===== config.mk =====
export PLATFORM = ihp-sg13g2
export DESIGN_NAME = sniff_token_window_flat
export DESIGN_NICKNAME = d
export VERILOG_FILES = /design/src/rtl/sniffer_pkg.sv /design/src/rtl/sniff_token_window_if.sv /design/src/rtl/sniff_char_classifier.sv /design/src/rtl/sniff_token_window.sv /design/src/flat_wrapper.sv
export SDC_FILE = /design/constraint.sdc
export NUM_CORES = 1
export LEC_CHECK = 0
export BUFFER_PORTS_ARGS = -buffer_cell sg13g2_buf_2
export CELL_PAD_IN_SITES_DETAIL_PLACEMENT = 0
export CELL_PAD_IN_SITES_GLOBAL_PLACEMENT = 1
export CORE_MARGIN = 35
export CORE_UTILIZATION = 40
export CTS_BUF_LIST = sg13g2_buf_8
export CTS_CLUSTER_SIZE = 6
export DETAILED_ROUTE_END_ITERATION = 12
export PLACE_DENSITY = 0.8
export REMOVE_ABC_BUFFERS = 1
export SETUP_SLACK_MARGIN = 0.02
export SLEW_MARGIN = 25
export SYNTH_ARGS = -nofsm -noshare
export SYNTH_HDL_FRONTEND = slang
export SYNTH_HIERARCHICAL = 1
export SYNTH_SLANG_ARGS = --single-unit

===== constraint.sdc =====
create_clock -name clk -period 5 [get_ports clk]
set_input_delay 1 -clock clk [delete_from_list [all_inputs] [get_ports clk]]
set_output_delay 1 -clock clk [all_outputs]
set_load 0.02 [all_outputs]

===== src/rtl/sniffer_pkg.sv =====
// Shared definitions for the sniffer datapath: character codes, token FSM
// states and the byte classification helper.
package sniffer_pkg;

  localparam logic [7:0] CH_0     = 8'h30;
  localparam logic [7:0] CH_9     = 8'h39;
  localparam logic [7:0] CH_SP    = 8'h20;
  localparam logic [7:0] CH_TAB   = 8'h09;
  localparam logic [7:0] CH_LF    = 8'h0A;
  localparam logic [7:0] CH_CR    = 8'h0D;
  localparam logic [7:0] CH_MINUS = 8'h2D;

  typedef enum logic [1:0] {
    IDLE = 2'd0,
    SIGN = 2'd1,
    NUM  = 2'd2
  } tok_state_t;

  typedef struct packed {
    logic is_number;
    logic is_white;
    logic is_sign;
  } char_class_t;

  // Map one ASCII byte onto its digit / whitespace / sign flags.
  function automatic char_class_t classify(input logic [7:0] ch);
    char_class_t c;
    c.is_number = (ch >= CH_0) && (ch <= CH_9);
    c.is_white  = (ch == CH_SP) || (ch == CH_TAB) || (ch == CH_LF) || (ch == CH_CR);
    c.is_sign   = (ch == CH_MINUS);
    return c;
  endfunction

endpackage


===== src/rtl/sniff_token_window_if.sv =====
// Byte-in / window-and-token-out bundle of the token window block.
// The byte source drives through master, the window block sits on slave.
interface sniff_token_window_if #(
  parameter int DEPTH = 12,
  parameter int VAL_W = 16,
  parameter int LEN_W = 4
);

  logic             enable;
  logic             flush;
  logic [7:0]       data_in;
  logic [7:0]       data_out;
  logic [DEPTH-1:0] is_number_out;
  logic [DEPTH-1:0] is_white_out;
  logic             tok_valid;
  logic [VAL_W-1:0] tok_value;
  logic             tok_neg;
  logic [LEN_W-1:0] tok_len;
  logic             tok_ovf;

  modport master (
    output enable, flush, data_in,
    input  data_out, is_number_out, is_white_out,
    input  tok_valid, tok_value, tok_neg, tok_len, tok_ovf
  );

  modport slave (
    input  enable, flush, data_in,
    output data_out, is_number_out, is_white_out,
    output tok_valid, tok_value, tok_neg, tok_len, tok_ovf
  );

endinterface


===== src/rtl/sniff_char_classifier.sv =====
// Combinational byte-to-flags classifier.
module sniff_char_classifier
  import sniffer_pkg::*;
(
  input  logic [7:0]  ch,
  output char_class_t cls
);

  assign cls = classify(ch);

endmodule


===== src/rtl/sniff_token_window.sv =====
// Sliding character window with per-slot digit/whitespace flags, plus a
// signed decimal token tracker that converts each number to binary and
// reports it with a one-cycle pulse.
module sniff_token_window
  import sniffer_pkg::*;
#(
  parameter int DEPTH = 12,
  parameter int VAL_W = 16,
  parameter int LEN_W = 4
) (
  input  logic                 clk,
  input  logic                 rst,
  sniff_token_window_if.slave  bus
);

  localparam logic [VAL_W+3:0] ACC_MAX = {4'b0000, {VAL_W{1'b1}}};
  localparam logic [VAL_W+3:0] TEN     = (VAL_W+4)'(10);
  localparam logic [LEN_W-1:0] LEN_ONE = LEN_W'(1);
  localparam logic [LEN_W-1:0] LEN_MAX = {LEN_W{1'b1}};

  char_class_t      cls_s;
  logic [7:0]       win_r [DEPTH];
  logic [DEPTH-1:0] num_r;
  logic [DEPTH-1:0] white_r;

  tok_state_t       state_r, state_n;
  logic [VAL_W-1:0] acc_r, acc_n;
  logic [LEN_W-1:0] len_r, len_n;
  logic             neg_r, neg_n;
  logic             ovf_r, ovf_n;
  logic             emit_s;
  logic [VAL_W+3:0] prod_s;
  logic [VAL_W-1:0] digit_s;

  logic             tok_valid_r;
  logic [VAL_W-1:0] tok_value_r;
  logic             tok_neg_r;
  logic [LEN_W-1:0] tok_len_r;
  logic             tok_ovf_r;

  sniff_char_classifier u_classifier (
    .ch  (bus.data_in),
    .cls (cls_s)
  );

  // Digit value and the widened acc*10+d; the extra 4 bits expose overflow.
  assign digit_s = VAL_W'(bus.data_in[3:0]);
  assign prod_s  = ({4'b0000, acc_r} * TEN) + (VAL_W+4)'(bus.data_in[3:0]);

  // Shift the new byte and its flags into slot 0 on every enabled cycle.
  always_ff @(posedge clk or posedge rst) begin
    if (rst) begin
      for (int i = 0; i < DEPTH; i++) win_r[i] <= 8'h00;
      num_r   <= '0;
      white_r <= '0;
    end else if (bus.enable) begin
      win_r[0] <= bus.data_in;
      for (int i = 1; i < DEPTH; i++) win_r[i] <= win_r[i-1];
      num_r   <= {num_r[DEPTH-2:0], cls_s.is_number};
      white_r <= {white_r[DEPTH-2:0], cls_s.is_white};
    end
  end

  // Token FSM next-state: accumulate digits, decide when a token closes.
  always_comb begin
    state_n = state_r;
    acc_n   = acc_r;
    len_n   = len_r;
    neg_n   = neg_r;
    ovf_n   = ovf_r;
    emit_s  = 1'b0;
    if (bus.enable) begin
      case (state_r)
        IDLE: begin
          if (cls_s.is_sign) begin
            state_n = SIGN;
          end else if (cls_s.is_number) begin
            state_n = NUM;
            acc_n   = digit_s;
            len_n   = LEN_ONE;
            neg_n   = 1'b0;
            ovf_n   = 1'b0;
          end else begin
            state_n = IDLE;
          end
        end
        SIGN: begin
          if (cls_s.is_number) begin
            state_n = NUM;
            acc_n   = digit_s;
            len_n   = LEN_ONE;
            neg_n   = 1'b1;
            ovf_n   = 1'b0;
          end else if (cls_s.is_sign) begin
            state_n = SIGN;
          end else begin
            state_n = IDLE;
          end
        end
        NUM: begin
          if (cls_s.is_number) begin
            if (prod_s > ACC_MAX) begin
              acc_n = {VAL_W{1'b1}};
              ovf_n = 1'b1;
            end else begin
              acc_n = prod_s[VAL_W-1:0];
            end
            if (len_r != LEN_MAX) begin
              len_n = len_r + LEN_ONE;
            end else begin
              len_n = len_r;
            end
          end else begin
            // A '-' closes this token and opens the next one at once.
            emit_s = 1'b1;
            if (cls_s.is_sign) begin
              state_n = SIGN;
              neg_n   = 1'b0;
            end else begin
              state_n = IDLE;
            end
          end
        end
        default: state_n = IDLE;
      endcase
    end else if (bus.flush) begin
      // End of stream: an open number is reported, a dangling sign is dropped.
      emit_s  = (state_r == NUM);
      state_n = IDLE;
    end else begin
      state_n = state_r;
    end
  end

  // Token FSM state and accumulator registers.
  always_ff @(posedge clk or posedge rst) begin
    if (rst) begin
      state_r <= IDLE;
      acc_r   <= '0;
      len_r   <= '0;
      neg_r   <= 1'b0;
      ovf_r   <= 1'b0;
    end else begin
      state_r <= state_n;
      acc_r   <= acc_n;
      len_r   <= len_n;
      neg_r   <= neg_n;
      ovf_r   <= ovf_n;
    end
  end

  // Token report: pulse valid, latch the fields until the next emit.
  always_ff @(posedge clk or posedge rst) begin
    if (rst) begin
      tok_valid_r <= 1'b0;
      tok_value_r <= '0;
      tok_neg_r   <= 1'b0;
      tok_len_r   <= '0;
      tok_ovf_r   <= 1'b0;
    end else begin
      tok_valid_r <= emit_s;
      if (emit_s) begin
        tok_value_r <= acc_r;
        tok_neg_r   <= neg_r;
        tok_len_r   <= len_r;
        tok_ovf_r   <= ovf_r;
      end
    end
  end

  assign bus.data_out      = win_r[DEPTH-1];
  assign bus.is_number_out = num_r;
  assign bus.is_white_out  = white_r;
  assign bus.tok_valid     = tok_valid_r;
  assign bus.tok_value     = tok_value_r;
  assign bus.tok_neg       = tok_neg_r;
  assign bus.tok_len       = tok_len_r;
  assign bus.tok_ovf       = tok_ovf_r;

endmodule


===== src/flat_wrapper.sv =====
// flat-port wrapper written by rule: the top's interface ports become plain ports
module sniff_token_window_flat import sniffer_pkg::*;
#(
  parameter int DEPTH = 12,
  parameter int VAL_W = 16,
  parameter int LEN_W = 4
)
  (clk, rst, bus_enable, bus_flush, bus_data_in, bus_data_out, bus_is_number_out, bus_is_white_out, bus_tok_valid, bus_tok_value, bus_tok_neg, bus_tok_len, bus_tok_ovf);
  sniff_token_window_if #(.DEPTH(DEPTH), .VAL_W(VAL_W), .LEN_W(LEN_W)) bus_i ();
  input  logic clk;
  input  logic rst;
  input wire logic [$bits(bus_i.enable)-1:0] bus_enable;
  input wire logic [$bits(bus_i.flush)-1:0] bus_flush;
  input wire logic [$bits(bus_i.data_in)-1:0] bus_data_in;
  output wire logic [$bits(bus_i.data_out)-1:0] bus_data_out;
  output wire logic [$bits(bus_i.is_number_out)-1:0] bus_is_number_out;
  output wire logic [$bits(bus_i.is_white_out)-1:0] bus_is_white_out;
  output wire logic [$bits(bus_i.tok_valid)-1:0] bus_tok_valid;
  output wire logic [$bits(bus_i.tok_value)-1:0] bus_tok_value;
  output wire logic [$bits(bus_i.tok_neg)-1:0] bus_tok_neg;
  output wire logic [$bits(bus_i.tok_len)-1:0] bus_tok_len;
  output wire logic [$bits(bus_i.tok_ovf)-1:0] bus_tok_ovf;
  assign bus_i.enable = bus_enable;
  assign bus_i.flush = bus_flush;
  assign bus_i.data_in = bus_data_in;
  assign bus_data_out = bus_i.data_out;
  assign bus_is_number_out = bus_i.is_number_out;
  assign bus_is_white_out = bus_i.is_white_out;
  assign bus_tok_valid = bus_i.tok_valid;
  assign bus_tok_value = bus_i.tok_value;
  assign bus_tok_neg = bus_i.tok_neg;
  assign bus_tok_len = bus_i.tok_len;
  assign bus_tok_ovf = bus_i.tok_ovf;
  sniff_token_window #(.DEPTH(DEPTH), .VAL_W(VAL_W), .LEN_W(LEN_W)) u_core (.clk(clk), .rst(rst), .bus(bus_i));
endmodule

* Yosys cells after proc, flatten, opt, wreduce, memory -nomap -nowiden
Index checks and enable logic that the tools add are counted.
** Word-level totals
- Latch bits :: 0
- Memories :: 0
- Flip-flop bits (word level) :: 167
- ROM bits :: 0
- Output and inout port bits :: 55
- Memory bits (writable) :: 0
** Cells by class
- Multiplexer cells :: 33
- Multiply operators :: 1
- Order comparisons :: 3
- Divide/modulo/power cells :: 0
- $add $sub $neg :: 2
- Bitwise gates (word level) :: 0
- Shift operators :: 0
- Reductions and logical operators :: 12
- Equal/unequal tests :: 17
** Operator list (count)
- two-way mux 16 bit :: 4
- one-hot mux 16 bit (3 select lines) :: 1
- equality test 8 x 4 -> 1 bit (second input constant) :: 3
- adder 20 x 4 -> 20 bit :: 1
- > comparator 20 x 16 -> 1 bit (second input constant) :: 1
- multiplier 16 x 3 -> 19 bit (second input constant) :: 1
- equality test 8 x 6 -> 1 bit (second input constant) :: 2
- two-way mux 4 bit :: 4
- two-way mux 1 bit :: 14
- two-way mux 2 bit :: 6
- inequality test 2 x 1 -> 1 bit (second input constant) :: 6
- one-hot mux 4 bit (3 select lines) :: 1
- AND reduction 5 bit :: 2
- greater-or-equal comparator 8 x 6 -> 1 bit (second input constant) :: 1
- less-or-equal comparator 8 x 6 -> 1 bit (second input constant) :: 1
- AND reduction 7 bit :: 1
- one-hot mux 1 bit (3 select lines) :: 2
- one-hot mux 2 bit (3 select lines) :: 1
- adder 4 x 1 -> 4 bit (second input constant) :: 1
- inequality test 2 bit (second input constant) :: 2
- inequality test 4 bit (second input constant) :: 1
- AND reduction 4 bit :: 1
- logical OR 1 bit :: 3
- inequality test 3 bit (second input constant) :: 1
- other kinds (7) :: 7

* Logic depth before layout (Yosys ltp)
Gate-level depths: netlist of the first run.
- Depth in word-level cells :: 6
- Mapped depth :: 15
- Gate-level depth less buffers :: 10

* By module
The synthesis of the first run kept the hierarchy.
** Modules (own cells, without submodules)
- sniff_token_window :: seq. area each 8181.1 µm², times used 1, area each 15418.2 µm², cells each 788
- sniff_char_classifier :: seq. area each 0.0 µm², times used 1, area each 154.2 µm², cells each 15

* Worst setup path before layout of the first run
OpenSTA, ideal clock, no wires.
- Path kind :: in2reg
- From :: input bus_data_in[2]
- To :: register u_core.ovf_r
- Buffers on the path :: 3
- Data arrival time :: 2371 ps
- Stages :: 13
- Path slack :: 2500 ps
- Data required time :: 4871 ps
- Path through :: buf_1 -> nor2_1 -> nor3_1 -> nor3_1 -> a21oi_1 -> nand3b_1 -> or2_1 -> buf_1 -> nor4_2 -> a21oi_2 -> nand2b_1 -> buf_4 -> o21ai_1
** On the way
- Cells in the longest elaborated chain, start to end :: 5
** Ends and longest elaborated chain
- start, declared :: line flat_wrapper.sv:14 : input wire logic [$bits(bus_i.data_in)-1:0] bus_data_in;
- branches (longest 5 deep; another with adder 20 x 4 -> 20 bit)
- end signal, assigned :: line sniff_token_window.sv:148 : ovf_r <= ovf_n;
- end, declared :: line sniff_token_window.sv:30 : logic ovf_r, ovf_n;
Parallel ways; which one is timed is not known. The select of a mux whose other input is x is not followed.
A chain may end at the register's enable or synchronous reset.

* Worst setup path in the final report of the first run
- From :: register u_core.acc_r[3]
- To :: register u_core.ovf_r
** On the way
- Cells in the longest elaborated chain, start to end :: 5
** Ends and longest elaborated chain
- start, declared :: line sniff_token_window.sv:27 : logic [VAL_W-1:0] acc_r, acc_n;
- start signal, assigned :: line sniff_token_window.sv:145 : acc_r <= acc_n;
- multiplier 16 x 3 -> 19 bit :: line sniff_token_window.sv:48 : assign prod_s = ({4'b0000, acc_r} * TEN) + (VAL_W+4)'(bus.data_in[3:0]);
- adder 20 x 4 -> 20 bit :: line sniff_token_window.sv:48
- > comparator 20 x 16 -> 1 bit :: line sniff_token_window.sv:102 : if (prod_s > ACC_MAX) begin
- inequality test 2 x 1 -> 1 bit (no line)
- AND reduction 5 bit (no line)
No other way between the ends.

==> results by group, run 1 <==
Logic synthesis
  – Yosys Warn Count: 5
  – #FFs+latches synth: around 170
  – Avg Synthesized Cell Area: 19.39 µm²
  – Synth Cell Area: around 0.016 mm²
  – Sequential area share after synthesis: 52.54%
  – Post-Syn Instances: about 800
  – Yosys cell types: 33
  – Top FF cell, synth: dfrbpq_1

STA
  – Max Fclk: 394.0 MHz
  – Slew margin rel.: between 80% and 90%
  – Clock skew: 0.01392 ns
  – Slew Viols, Final: 0
  – Fin crit period: 2.538 ns
  – Max-fanout violation count: 1
  – Final Hold Viols: 0
  – Unrepaired setup endpoints after global routing: no
  – Final Cycle Share: approximately half
  – # setup viols final: 0
  – Post-route setup TNS: 0 ns
  – Tightest Pin Transition: 0.4493 ns

Floorplan
  – Starting Density: 41.05%
  – Die area: between 0.07 and 0.08 mm²
  – Core Region: 0.03794 mm²
  – IO Pins: 67
  – Tapcells: 0
  – # rows: 51
  – Chip width: 267.3 µm
  – Die Span Y: 267.3 µm

Placement
  – Placed cells: 889
  – Detail Placement HPWL: 20.19 mm
  – RD Place Congestion: roughly 0.5
  – # port buffers: 66

Pwr
  – Sw power: 760.0 µW
  – Seq pwr share: 58.9%
  – Power share of the clock group: approximately 28%
  – Comb power frac: 12.9%
  – Peak VDD IR: 3.867 mV
  – Leakage: 1.402 µW
  – Sw Ratio: a little under a fifth
  – Cell internal pwr: approximately 3200 µW
  – Power density over cell area: 229.7 mW/mm²

Drt
  – Detailed-route via count: 6108
  – Final wirelength: between 20 and 30 mm
  – Metal4 routed WL: around 340 µm
  – DR WL Metal3: 11.79 mm
  – DRT iter0 DRCs: 242
  – Post-DR wirelength/cell: 28.40 µm
  – DRT antenna net count: 0
  – Drt via density: 6.463
  – Drt drc: 0
  – Routed Metal2 length: 14.70 mm
  – DR pass1 iterations: 4

Finish
  – Layout Nets: 952
  – Fraction of layout cells with a size suffix above 1: 12.91%
  – Multi-input combinational cell area: 0.006501 mm²
  – Synth-to-Final Area Change: 11.09%
  – FILL cells: around 2200
  – Diode count: 0
  – Final std cells w/o fill: approximately 950
  – Register area: 0.008181 mm²

CTS
  – Post-CTS setup repair buffer count: 0
  – Skew-Pair Late Insertion Delay: 0.31 ns
  – TritonCTS Buffers: 49
  – CTS tree: done
  – CTS resizes: 0
  – CTS Sinks: 167
  – Root buf cell: buf_8
  – Worst-path clk slew: around 0.03 ns
  – Htree depth: 5
  – # hold bufs at CTS: 0
  – Clock buffer depth: 3

GRT
  – Global route overflow: 0
  – First-pass GRT wire length: 42.68 mm
  – Vias in the first global route: 6301
  – GRT Resource Usage Total: between 4 and 5%
  – Largest net degree at the start of global routing: 17
  – Initial antenna violation count: 0

Setup path
  – Worst EP required: 5.17 ns
  – Crit path kind: register to register
  – Critical Path End Type: register
  – CP startpoint kind: register
  – Critical path fanouts, max: 8
  – Worst path arrival time: 2.71 ns

Run status
  – Failing checks: max-fanout violations
  – Status: finished, violations left

Worst hold path
  – Worst hold path type: register to register

Job
  – MaxCap Viol Count: 0
critical path, stage by stage (launching register included):
cell      delay (ns)
dfrbpq_1        0.28
buf_1           0.20
buf_1           0.19
nand2b_1        0.13
nand2_1         0.11
a221oi_1        0.18
a22oi_1         0.21
or3_1           0.24
and4_1          0.12
o21ai_1         0.28
a21oi_2         0.17
nand2b_1        0.23
o21ai_1         0.07
sequential cells by signal, indices dropped and copies added, names as in the netlist:
signal                    count
u_core/bus.tok_neg            1
u_core/bus.tok_value         16
u_core/bus.tok_valid          1
u_core/bus.is_white_out      12
u_core/state_r                2
u_core/bus.tok_ovf            1
u_core/len_r                  4
u_core/win_r                 88
u_core/ovf_r                  1
u_core/acc_r                 16
u_core/bus.is_number_out     12
u_core/bus.data_out           8
u_core/neg_r                  1
u_core/bus.tok_len            4
power by group through the flow:
| stage | Clock (µW) | Sequential (µW) | Combinational, µW |
|---|---|---|---|
| 6_report | 1120 | 2340 | 511 |
| 5_1_grt | 1200 | 2370 | 566 |
| 4_1_cts | 1140 | 2350 | 521 |
| 3_5_place_dp | 0 | 2360 | 516 |
| 3_3_place_gp | 0 | 2350 | 510 |
| 2_1_floorplan | 0 | 2390 | 309 |
cells by family (layout without fill, tap and decap cells):
| logic type | count (synthesis) | in the layout | share of synthesized area (%) |
|---|---|---|---|
| simple gates | 237 | 237 | 13.85 |
| compound gates | 125 | 125 | 8.269 |
| xor+xnor | 33 | 33 | 3.076 |
| buf+inv | 99 | 241 | 5.721 |
| mux | 142 | 142 | 16.54 |
| flops | 167 | 167 | 52.54 |
placed cells by master (no fill, tap or decap), types with 7 or more instances in the layout:
cell type,n
nor2b_1,13
a22oi_1,14
mux2_1,142
inv_1,28
a21o_1,10
buf_1,95
nand2_1,41
or3_1,10
nand3_1,24
a221oi_1,16
or2_1,12
a21oi_1,39
buf_2,66
and2_1,10
nand4_1,9
nor3_1,23
buf_8,49
xor2_1,9
xnor2_1,24
nand3b_1,7
nand2b_1,23
o21ai_1,45
dfrbpq_1,167
nor2_1,47
worst paths after layout:
kind | start | to | slack, ns | cells after the start
worst min-delay path | u_core/win_r[71] | u_core/win_r[63] | 0.31 | 1
worst max-delay path | u_core/acc_r[3] | u_core/ovf_r | 2.46 | 12
min in group asynchronous | rst | u_core/bus.is_number_out[8] | 1.01 | 2
max in group asynchronous | rst | u_core/acc_r[5] | 2.98 | 7
worst max register to register | u_core/acc_r[3] | u_core/ovf_r | 2.46 | 12
worst min register to register | u_core/win_r[71] | u_core/win_r[63] | 0.31 | 1
synthesized netlist by cell type (11+ instances only):
library cell,instances,area [µm²]
a21oi_1,39,353.8
a221oi_1,16,232.2
a22oi_1,14,151.9
buf_1,44,319.3
buf_2,11,99.79
buf_4,15,217.7
dfrbpq_1,167,8181
inv_1,21,114.3
mux2_1,142,2576
nand2_1,41,297.6
nand2b_1,23,208.7
nand3_1,24,217.7
nor2_1,47,341.1
nor2b_1,13,117.9
nor3_1,23,208.7
o21ai_1,45,408.2
or2_1,12,108.9
xnor2_1,24,348.4
stage by stage:
| stage | utilization [%] | total power [µW] | instance area (µm²) | hold slack [ns] | worst slack, ns |
|---|---|---|---|---|---|
| 6_report | 45.60 | 3975 | 17300 | 0.3118 | 2.462 |
| 5_1_grt | 45.60 | 4133 | 17300 | 0.3133 | 2.226 |
| 4_1_cts | 45.60 | 4006 | 17300 | 0.3061 | 2.481 |
| 3_5_place_dp | 42.45 | 2876 | 16110 | 0.3031 | 2.168 |
| 3_3_place_gp | 42.45 | 2861 | 16110 | 0.3025 | 2.227 |
| 2_1_floorplan | - | 2696 | 14820 | 0.2787 | 0.9523 |
cell type report:
| class | instances | share of cell area [%] |
|---|---|---|
| inverter | 24 | 0.7866 |
| multi-input combinational | 537 | 37.58 |
| clock buffer | 49 | 6.681 |
| clock inverter | 7 | 0.2202 |
| timing repair buffer | 161 | 7.446 |
| sequential | 167 | 47.29 |
layer usage:
layer | track usage (%) | vias up | part of all wire (%)
Metal5 | 0 | - | 0
Metal4 | 0 | 0 | 1.3
Metal3 | 7.850 | 71 | 44
Metal2 | 12.33 | 2816 | 55
Metal1 | - | 3221 | -
Power figures use the tool's default switching activity.
==> run 2: changes to the inputs <==
--- a/config.mk
+++ b/config.mk
@@ -5,6 +5,7 @@
 export SDC_FILE = /design/constraint.sdc
 export NUM_CORES = 1
 export LEC_CHECK = 0
+export ABC_AREA = 1
 export BUFFER_PORTS_ARGS = -buffer_cell sg13g2_buf_2
 export CELL_PAD_IN_SITES_DETAIL_PLACEMENT = 0
 export CELL_PAD_IN_SITES_GLOBAL_PLACEMENT = 1
@@ -13,7 +14,7 @@
 export CTS_BUF_LIST = sg13g2_buf_8
 export CTS_CLUSTER_SIZE = 6
 export DETAILED_ROUTE_END_ITERATION = 12
-export PLACE_DENSITY = 0.8
+export PLACE_DENSITY = 0.84
 export REMOVE_ABC_BUFFERS = 1
 export SETUP_SLACK_MARGIN = 0.02
 export SLEW_MARGIN = 25
==> constraint.sdc (replaced) <==
create_clock -name clk -period 2.3 [get_ports clk]
set_input_delay 0.46 -clock clk [delete_from_list [all_inputs] [get_ports clk]]
set_output_delay 0.46 -clock clk [all_outputs]
set_load 0.02 [all_outputs]
==> run 2 against run 1 <==
The run still ends with max-fanout violations unresolved. Clock-buffer cell count is the same. Global-route usage fell by 0.40 points. Clock skew fell by 0.0057 ns. Final cell count up 4.1%. Critical endpoint is now u_core/acc_r[14]. Largest cell class unchanged. Largest power group unchanged.
==> results by group, run 2 <==
GRT
  – First-pass GRT wire length: 35.91 mm (-16%)
  – Global route overflow: 0 (unchanged)
  – GRT Resource Usage Total: 4.533% (-0.40 points)
  – Largest net degree at the start of global routing: 17 (unchanged)
  – Initial antenna violation count: 0 (unchanged)
  – Vias in the first global route: 5780 (-8.3%)

Logic synthesis
  – Sequential area share after synthesis: 57.70% (+5.2 points)
  – Area contributors post-synth: dfrbpq_1 58%, nand2_1 6.1%, o21ai_1 5.5%
  – Top-count cell post-synth: dfrbpq_1
  – Synth Cell Area: 0.01418 mm² (-9.0%)
  – Top FF cell, synth: dfrbpq_1
  – Avg Synthesized Cell Area: 17.27 µm² (-11%)
  – Yosys cell types: 28 (-15%)
  – Post-Syn Instances: 821 (+2.2%)
  – Synth top cells by count: 167 x dfrbpq_1, 120 x nand2_1, 86 x inv_1, 86 x o21ai_1, 79 x nor2_1
  – Yosys Warn Count: 5 (unchanged)
  – #FFs+latches synth: 167 (unchanged)
  – Share of the synthesized area in the top cell type: 57.70% (+5.2 points)
  – Area leader, netlist: dfrbpq_1

Setup path
  – Critical path fanouts, max: 6 (-2)
  – Worst path arrival time: 2.21 ns (-0.50 ns)
  – FF-to-FF setup slack: 0.27 ns (-2.19 ns)
  – CP startpoint kind: register
  – Worst EP required: 2.48 ns (-2.69 ns)
  – Crit path kind: register to register
  – Critical Path End Type: register

CTS
  – Worst-path clk slew: 0.03 ns (about the same)
  – CTS Sinks: 167 (unchanged)
  – Htree depth: 5 (unchanged)
  – # hold bufs at CTS: 0 (unchanged)
  – TritonCTS Buffers: 49 (unchanged)
  – Clock buffer depth: 3 (unchanged)
  – CTS tree: done
  – Skew-Pair Late Insertion Delay: 0.30 ns (about the same)
  – Root buf cell: buf_8

STA
  – # setup viols final: 0 (unchanged)
  – Slew margin rel.: 89.30% (+7.2 points)
  – Unrepaired setup endpoints after global routing: no
  – Final Hold Viols: 0 (unchanged)
  – Max Fclk: 493.0 MHz (+25%)
  – Final setup margin: 0.2716 ns (-2.190 ns)
  – Slew Viols, Final: 0 (unchanged)
  – Max-fanout violation count: 1 (unchanged)
  – Clock skew: 0.008242 ns (-0.005682 ns)
  – Final Cycle Share: 88.19% (+37 points)
  – Fin crit period: 2.028 ns (-0.5100 ns)
  – Tightest Pin Transition: 0.2684 ns (-0.1809 ns)
  – WHS: 0.2840 ns (-0.02785 ns)

Finish
  – Max FFs per register: 88 (unchanged)
  – Layout Nets: 991 (+4.1%)
  – Synth-to-Final Area Change: 13.99%
  – Most frequent cells in the layout: 165 x dfrbpq_1, 120 x nand2_1, 93 x inv_1, 86 x o21ai_1, 80 x buf_1
  – Diode count: 0 (unchanged)
  – Register area: 0.008185 mm² (about the same)
  – Commonest non-fill, non-tap cell in the layout: dfrbpq_1
  – Multi-input combinational cell area: 0.005015 mm² (-23%)
  – Layout Utilization: 46.37% (+0.77 points)
  – FILL cells: 2061 (-5.0%)
  – Register bank with the most flops: u_core/win_r
  – Fraction of layout cells with a size suffix above 1: 19.00% (+6.1 points)

Floorplan
  – IO Pins: 67 (unchanged)
  – # rows: 49 (-3.9%)
  – Die Span Y: 258.3 µm (-3.4%)
  – Die area: 0.06670 mm² (-6.7%)
  – Core Region: 0.03485 mm² (-8.1%)
  – Chip width: 258.3 µm (-3.4%)
  – Starting Density: 40.68% (-0.37 points)
  – Tapcells: 0 (unchanged)

Placement
  – Detail Placement HPWL: 17.17 mm (-15%)
  – DP Worst Slack: 0.05367 ns (-2.114 ns)
  – RD Place Congestion: 0.5022 (+0.80%)
  – # port buffers: 66 (unchanged)

Drt
  – Detailed-route via count: 5440 (-11%)
  – DRT antenna net count: 0 (unchanged)
  – Final wirelength: 22.56 mm (-16%)
  – Post-DR wirelength/cell: 22.93 µm (-19%)
  – Drt via density: 5.528 (-14%)
  – Highest routed layer: Metal4
  – DR pass1 iterations: 4 (unchanged)
  – Routed Metal2 length: 12.85 mm (-13%)
  – Metal4 routed WL: 60 µm (-83%)
  – DR WL Metal3: 9.658 mm (-18%)
  – Drt drc: 0 (unchanged)
  – DRT iter0 DRCs: 175 (-28%)

Pwr
  – Peak VDD IR: 11.03 mV (+190%)
  – Leakage: 1.259 µW (-10%)
  – Power density over cell area: 537.2 mW/mm² (+130%)
  – Pwr Total: 8682 µW (+120%)

Job
  – MaxCap Viol Count: 0 (unchanged)

Run status
  – Status: finished, violations left
  – Failing checks: max-fanout violations

Worst hold path
  – Worst hold path type: register to register
==> run 2: cell count changes after synthesis, moves of 32 or more <==
cell     change
inv_1       +65
mux2_1     -111
nand2_1     +79
nand2_2     +40
nor2_1      +32
o21ai_1     +41
==> run 2: cells by family after synthesis <==
logic type | after synthesis | synth area share, %
compound gates | 156 | 10.06
xor+xnor | 45 | 4.607
buf+inv | 136 | 6.949
flops | 167 | 57.70
mux | 32 | 4.108
simple gates | 285 | 16.57
==> run 2: worst max-delay path, stage by stage (launching register included) <==
cell      delay, ns
dfrbpq_1       0.26
xor2_1         0.15
nor2b_1        0.06
nor2_2         0.11
nand2_2        0.07
nand2_2        0.04
nand4_1        0.09
nand2_1        0.08
nand3_1        0.10
nand2_2        0.06
nand3_1        0.10
nand2_1        0.08
nand2_1        0.07
nand2_2        0.06
nor2_2         0.05
nand2_2        0.03
nand3_1        0.08
nor2_2         0.14
buf_4          0.15
nand2_1        0.05
nand2_1        0.04
o21ai_1        0.04
==> run 2: path summary, 6_finish.rpt <==
| check | endpoint | start | cells past startpoint |
|---|---|---|---|
| max reg2reg | u_core/acc_r[14] | u_core/acc_r[5] | 21 |
| max in group asynchronous | u_core/bus.is_white_out[0] | rst | 5 |
| min | u_core/win_r[72] | u_core/win_r[80] | 2 |
| max | u_core/acc_r[14] | u_core/acc_r[5] | 21 |
| min reg2reg | u_core/win_r[72] | u_core/win_r[80] | 2 |
| min in group asynchronous | u_core/win_r[52] | rst | 3 |
==> run 2: power breakdown <==
group	internal, µW	switching, µW	total [µW]
Clock	1570	853	2420
Sequential	4540	203	4740
Combinational	637	882	1520
Total	6740	1940	8680
==> run 2: final cells by class <==
class,count,share of cell area [%]
timing repair buffer,154,7.904
multi-input combinational,518,31.03
clock buffer,49,7.152
clock inverter,7,0.2358
sequential,167,50.65
inverter,89,3.031
==> run 2: what timing repair did <==
item                                    4_1_cts  5_1_grt
endpoints found under the setup margin        0        9
resized for setup                             0        3
setup buffers                                 0        1
==> run 2: routing by layer <==
layer / vias to the layer above / GRT usage [%]
Metal1: 3057 / -
Metal3: 15 / 7.389
Metal5: - / 0
Metal2: 2368 / 11.11
Metal4: 0 / 0
==> run 2: stage by stage <==
stage | setup TNS, ns | instances | instance area, µm²
after floorplan | -201.68 | 774 | 13680
after global placement | 0 | 927 | 14950
after detailed placement | 0 | 927 | 14950
after CTS | 0 | 983 | 16150
after global routing | 0 | 984 | 16160
final | 0 | 984 | 16160
==> run 3: changes to the inputs <==
--- a/config.mk
+++ b/config.mk
@@ -10,11 +10,11 @@
 export CELL_PAD_IN_SITES_DETAIL_PLACEMENT = 0
 export CELL_PAD_IN_SITES_GLOBAL_PLACEMENT = 1
 export CORE_MARGIN = 35
-export CORE_UTILIZATION = 40
+export CORE_UTILIZATION = 44
 export CTS_BUF_LIST = sg13g2_buf_8
 export CTS_CLUSTER_SIZE = 6
 export DETAILED_ROUTE_END_ITERATION = 12
-export PLACE_DENSITY = 0.84
+export PLACE_DENSITY = 0.91
 export REMOVE_ABC_BUFFERS = 1
 export SETUP_SLACK_MARGIN = 0.02
 export SLEW_MARGIN = 25
==> run 3 against run 2 <==
The flow still finishes with violations (max-fanout violations). Wire length up 0.21%. Sequential share of layout area up 0.12 points. Core utilization up 5.4 points. Hold slack about the same. Critical path depth unchanged. Global-route usage up 0.31 points. Cell area down 0.24%. Highest routed layer unchanged.
==> results by group, run 3 (same netlist as run 2, synthesis figures left out) <==
Run status
  – Status: finished, violations left
  – Failing checks: max-fanout violations

STA
  – Unrepaired setup endpoints after global routing: no
  – Final Hold Viols: 0 (unchanged)
  – Clock skew: 0.005052 ns (-0.003190 ns)
  – Slew margin rel.: 87.87% (-1.4 points)
  – # setup viols final: 0 (unchanged)
  – Max Fclk: 483.1 MHz (-2.0%)
  – Slew Viols, Final: 0 (unchanged)
  – Final Cycle Share: 90.00% (+1.8 points)
  – Max-fanout violation count: 1 (unchanged)
  – Fin crit period: 2.070 ns (+0.04164 ns)
  – WHS: 0.2841 ns (+0.00009300 ns)
  – Tightest Pin Transition: 0.3042 ns (+0.03579 ns)

Worst hold path
  – Worst hold path type: register to register
  – Hold Path Depth: 2 (unchanged)

CTS
  – CTS Sinks: 167 (unchanged)
  – CTS tree: done
  – Worst-path clk slew: 0.03 ns (about the same)
  – Clock buffer depth: 3 (unchanged)
  – Skew-Pair Late Insertion Delay: 0.30 ns (about the same)
  – # hold bufs at CTS: 0 (unchanged)
  – Root buf cell: buf_8
  – TritonCTS Buffers: 49 (unchanged)
  – Htree depth: 5 (unchanged)

Drt
  – DRT antenna net count: 0 (unchanged)
  – DR pass1 iterations: 4 (unchanged)
  – Detailed-route via count: 5532 (+1.7%)
  – Drt via density: 5.645 (+2.1%)
  – Final wirelength: 22.61 mm (+0.21%)
  – DRT iter0 DRCs: 216 (+23%)
  – DR WL Metal3: 10.15 mm (+5.1%)
  – Routed Metal2 length: 12.22 mm (-4.9%)
  – Post-DR wirelength/cell: 23.07 µm (+0.62%)
  – Drt drc: 0 (unchanged)
  – Metal4 routed WL: 240 µm (+300%)

GRT
  – Largest net degree at the start of global routing: 17 (unchanged)
  – Initial antenna violation count: 0 (unchanged)
  – GRT Resource Usage Total: 4.848% (+0.31 points)
  – Vias in the first global route: 5746 (-0.59%)
  – Global route overflow: 0 (unchanged)
  – First-pass GRT wire length: 35.74 mm (-0.46%)

Floorplan
  – IO Pins: 67 (unchanged)
  – Die area: 0.06225 mm² (-6.7%)
  – # rows: 46 (-6.1%)
  – Tapcells: 0 (unchanged)
  – Die Span Y: 249.5 µm (-3.4%)
  – Core Region: 0.03113 mm² (-11%)
  – Starting Density: 45.54% (+4.9 points)
  – Chip width: 249.5 µm (-3.4%)

Setup path
  – Critical Path End Type: register
  – Worst path arrival time: 2.23 ns (+0.02 ns)
  – CP startpoint kind: register
  – Worst EP required: 2.46 ns (-0.02 ns)
  – Crit path kind: register to register
  – Reg2reg path depth: 21 (unchanged)
  – Critical path fanouts, max: 6 (unchanged)

Pwr
  – Leakage: 1.039 µW (-18%)
  – Peak VDD IR: 5.461 mV (-51%)
  – Pwr Total: 8675 µW (about the same)
  – Power density over cell area: 538.1 mW/mm² (+0.15%)

Finish
  – Commonest non-fill, non-tap cell in the layout: dfrbpq_1
  – Fraction of layout cells with a size suffix above 1: 18.98% (-0.024 points)
  – Layout Utilization: 51.79% (+5.4 points)
  – Register bank with the most flops: u_core/win_r
  – Synth-to-Final Area Change: 13.72%
  – Layout Nets: 987 (-0.40%)
  – Max FFs per register: 88 (unchanged)
  – Most frequent cells in the layout: 165 x dfrbpq_1, 120 x nand2_1, 93 x inv_1, 86 x o21ai_1, 79 x nor2_1
  – FILL cells: 1713 (-17%)
  – Diode count: 0 (unchanged)

Placement
  – RD Place Congestion: 0.5195 (+3.4%)
  – Detail Placement HPWL: 17.23 mm (+0.36%)
  – # port buffers: 66 (unchanged)

Job
  – MaxCap Viol Count: 0 (unchanged)
==> run 3: changes by cell type in the layout (fill, tap and decap cells not counted) <==
| cell | before | now |
|---|---|---|
| buf_1 | 80 | 76 |
| nor2b_2 | 3 | 2 |
| buf_4 | 2 | 1 |
| buf_2 | 71 | 72 |
| nor2b_1 | 4 | 5 |
==> run 3: final cells by class <==
type	count	area, µm²	share of cell area [%]
Multi-Input combinational cell	518	5011	31.08
Timing Repair Buffer	150	1243	7.709
Clock buffer	49	1156	7.169
Clock inverter	7	38.10	0.2363
Inverter	89	489.9	3.038
Sequential cell	167	8185	50.77
==> run 3: routing by layer <==
metal	global-route usage, %	up-vias	part of all wire, %
Metal5	0	-	0
Metal2	11.71	2430	54
Metal1	-	3058	-
Metal4	0	0	1.1
Metal3	8.040	44	45
==> run 3: path summary, 6_finish.rpt <==
check | start | endpoint | slack, ns
max | u_core/acc_r[0] | u_core/acc_r[10] | 0.23
min | u_core/win_r[16] | u_core/win_r[8] | 0.28
max reg2reg | u_core/acc_r[0] | u_core/acc_r[10] | 0.23
min reg2reg | u_core/win_r[16] | u_core/win_r[8] | 0.28
max in group asynchronous | rst | u_core/bus.tok_value[10] | 1.13
min in group asynchronous | rst | u_core/ovf_r | 0.68
==> run 3: power by group <==
part	switching, µW	internal [µW]	total, µW
Sequential	202	4540	4740
Combinational	890	630	1520
Clock	846	1570	2410
Total	1940	6740	8680
==> run 3: timing repair <==
| item | in CTS | in global routing |
|---|---|---|
| endpoints found under the hold margin | 0 | 0 |
| endpoints found under the setup margin | 0 | 7 |
| setup buffers | 0 | 1 |
| gates resized for setup | 0 | 2 |
==> run 3: stage by stage <==
| step | cell area (µm²) | setup WS (ns) | std cells | setup TNS (ns) |
|---|---|---|---|---|
| floorplan | 13680 | -1.208 | 774 | -201.68 |
| global placement | 14920 | 0.06292 | 923 | 0 |
| detailed placement | 14920 | -0.003533 | 923 | -0.003533 |
| CTS | 16110 | 0.1961 | 979 | 0 |
| global route | 16120 | 0.02711 | 980 | 0 |
| finish | 16120 | 0.2300 | 980 | 0 |
==> run 3: worst max-delay path, stage by stage (launching register included) <==
cell and delay, ns:
dfrbpq_1 0.26, nand2_2 0.09, o21ai_1 0.16, a21oi_2 0.11
nor2_2 0.09, nand2_2 0.07, nor2b_2 0.08, nand2b_2 0.07
nor2_2 0.08, nand2b_2 0.07, nor2_2 0.08, nand2_2 0.08
nor2_2 0.09, nand2_2 0.09, nor2_2 0.09, nand2_2 0.05
nand3_1 0.05, nor2_2 0.06, buf_2 0.12, nand2_2 0.04
nand2_2 0.04, o21ai_1 0.04
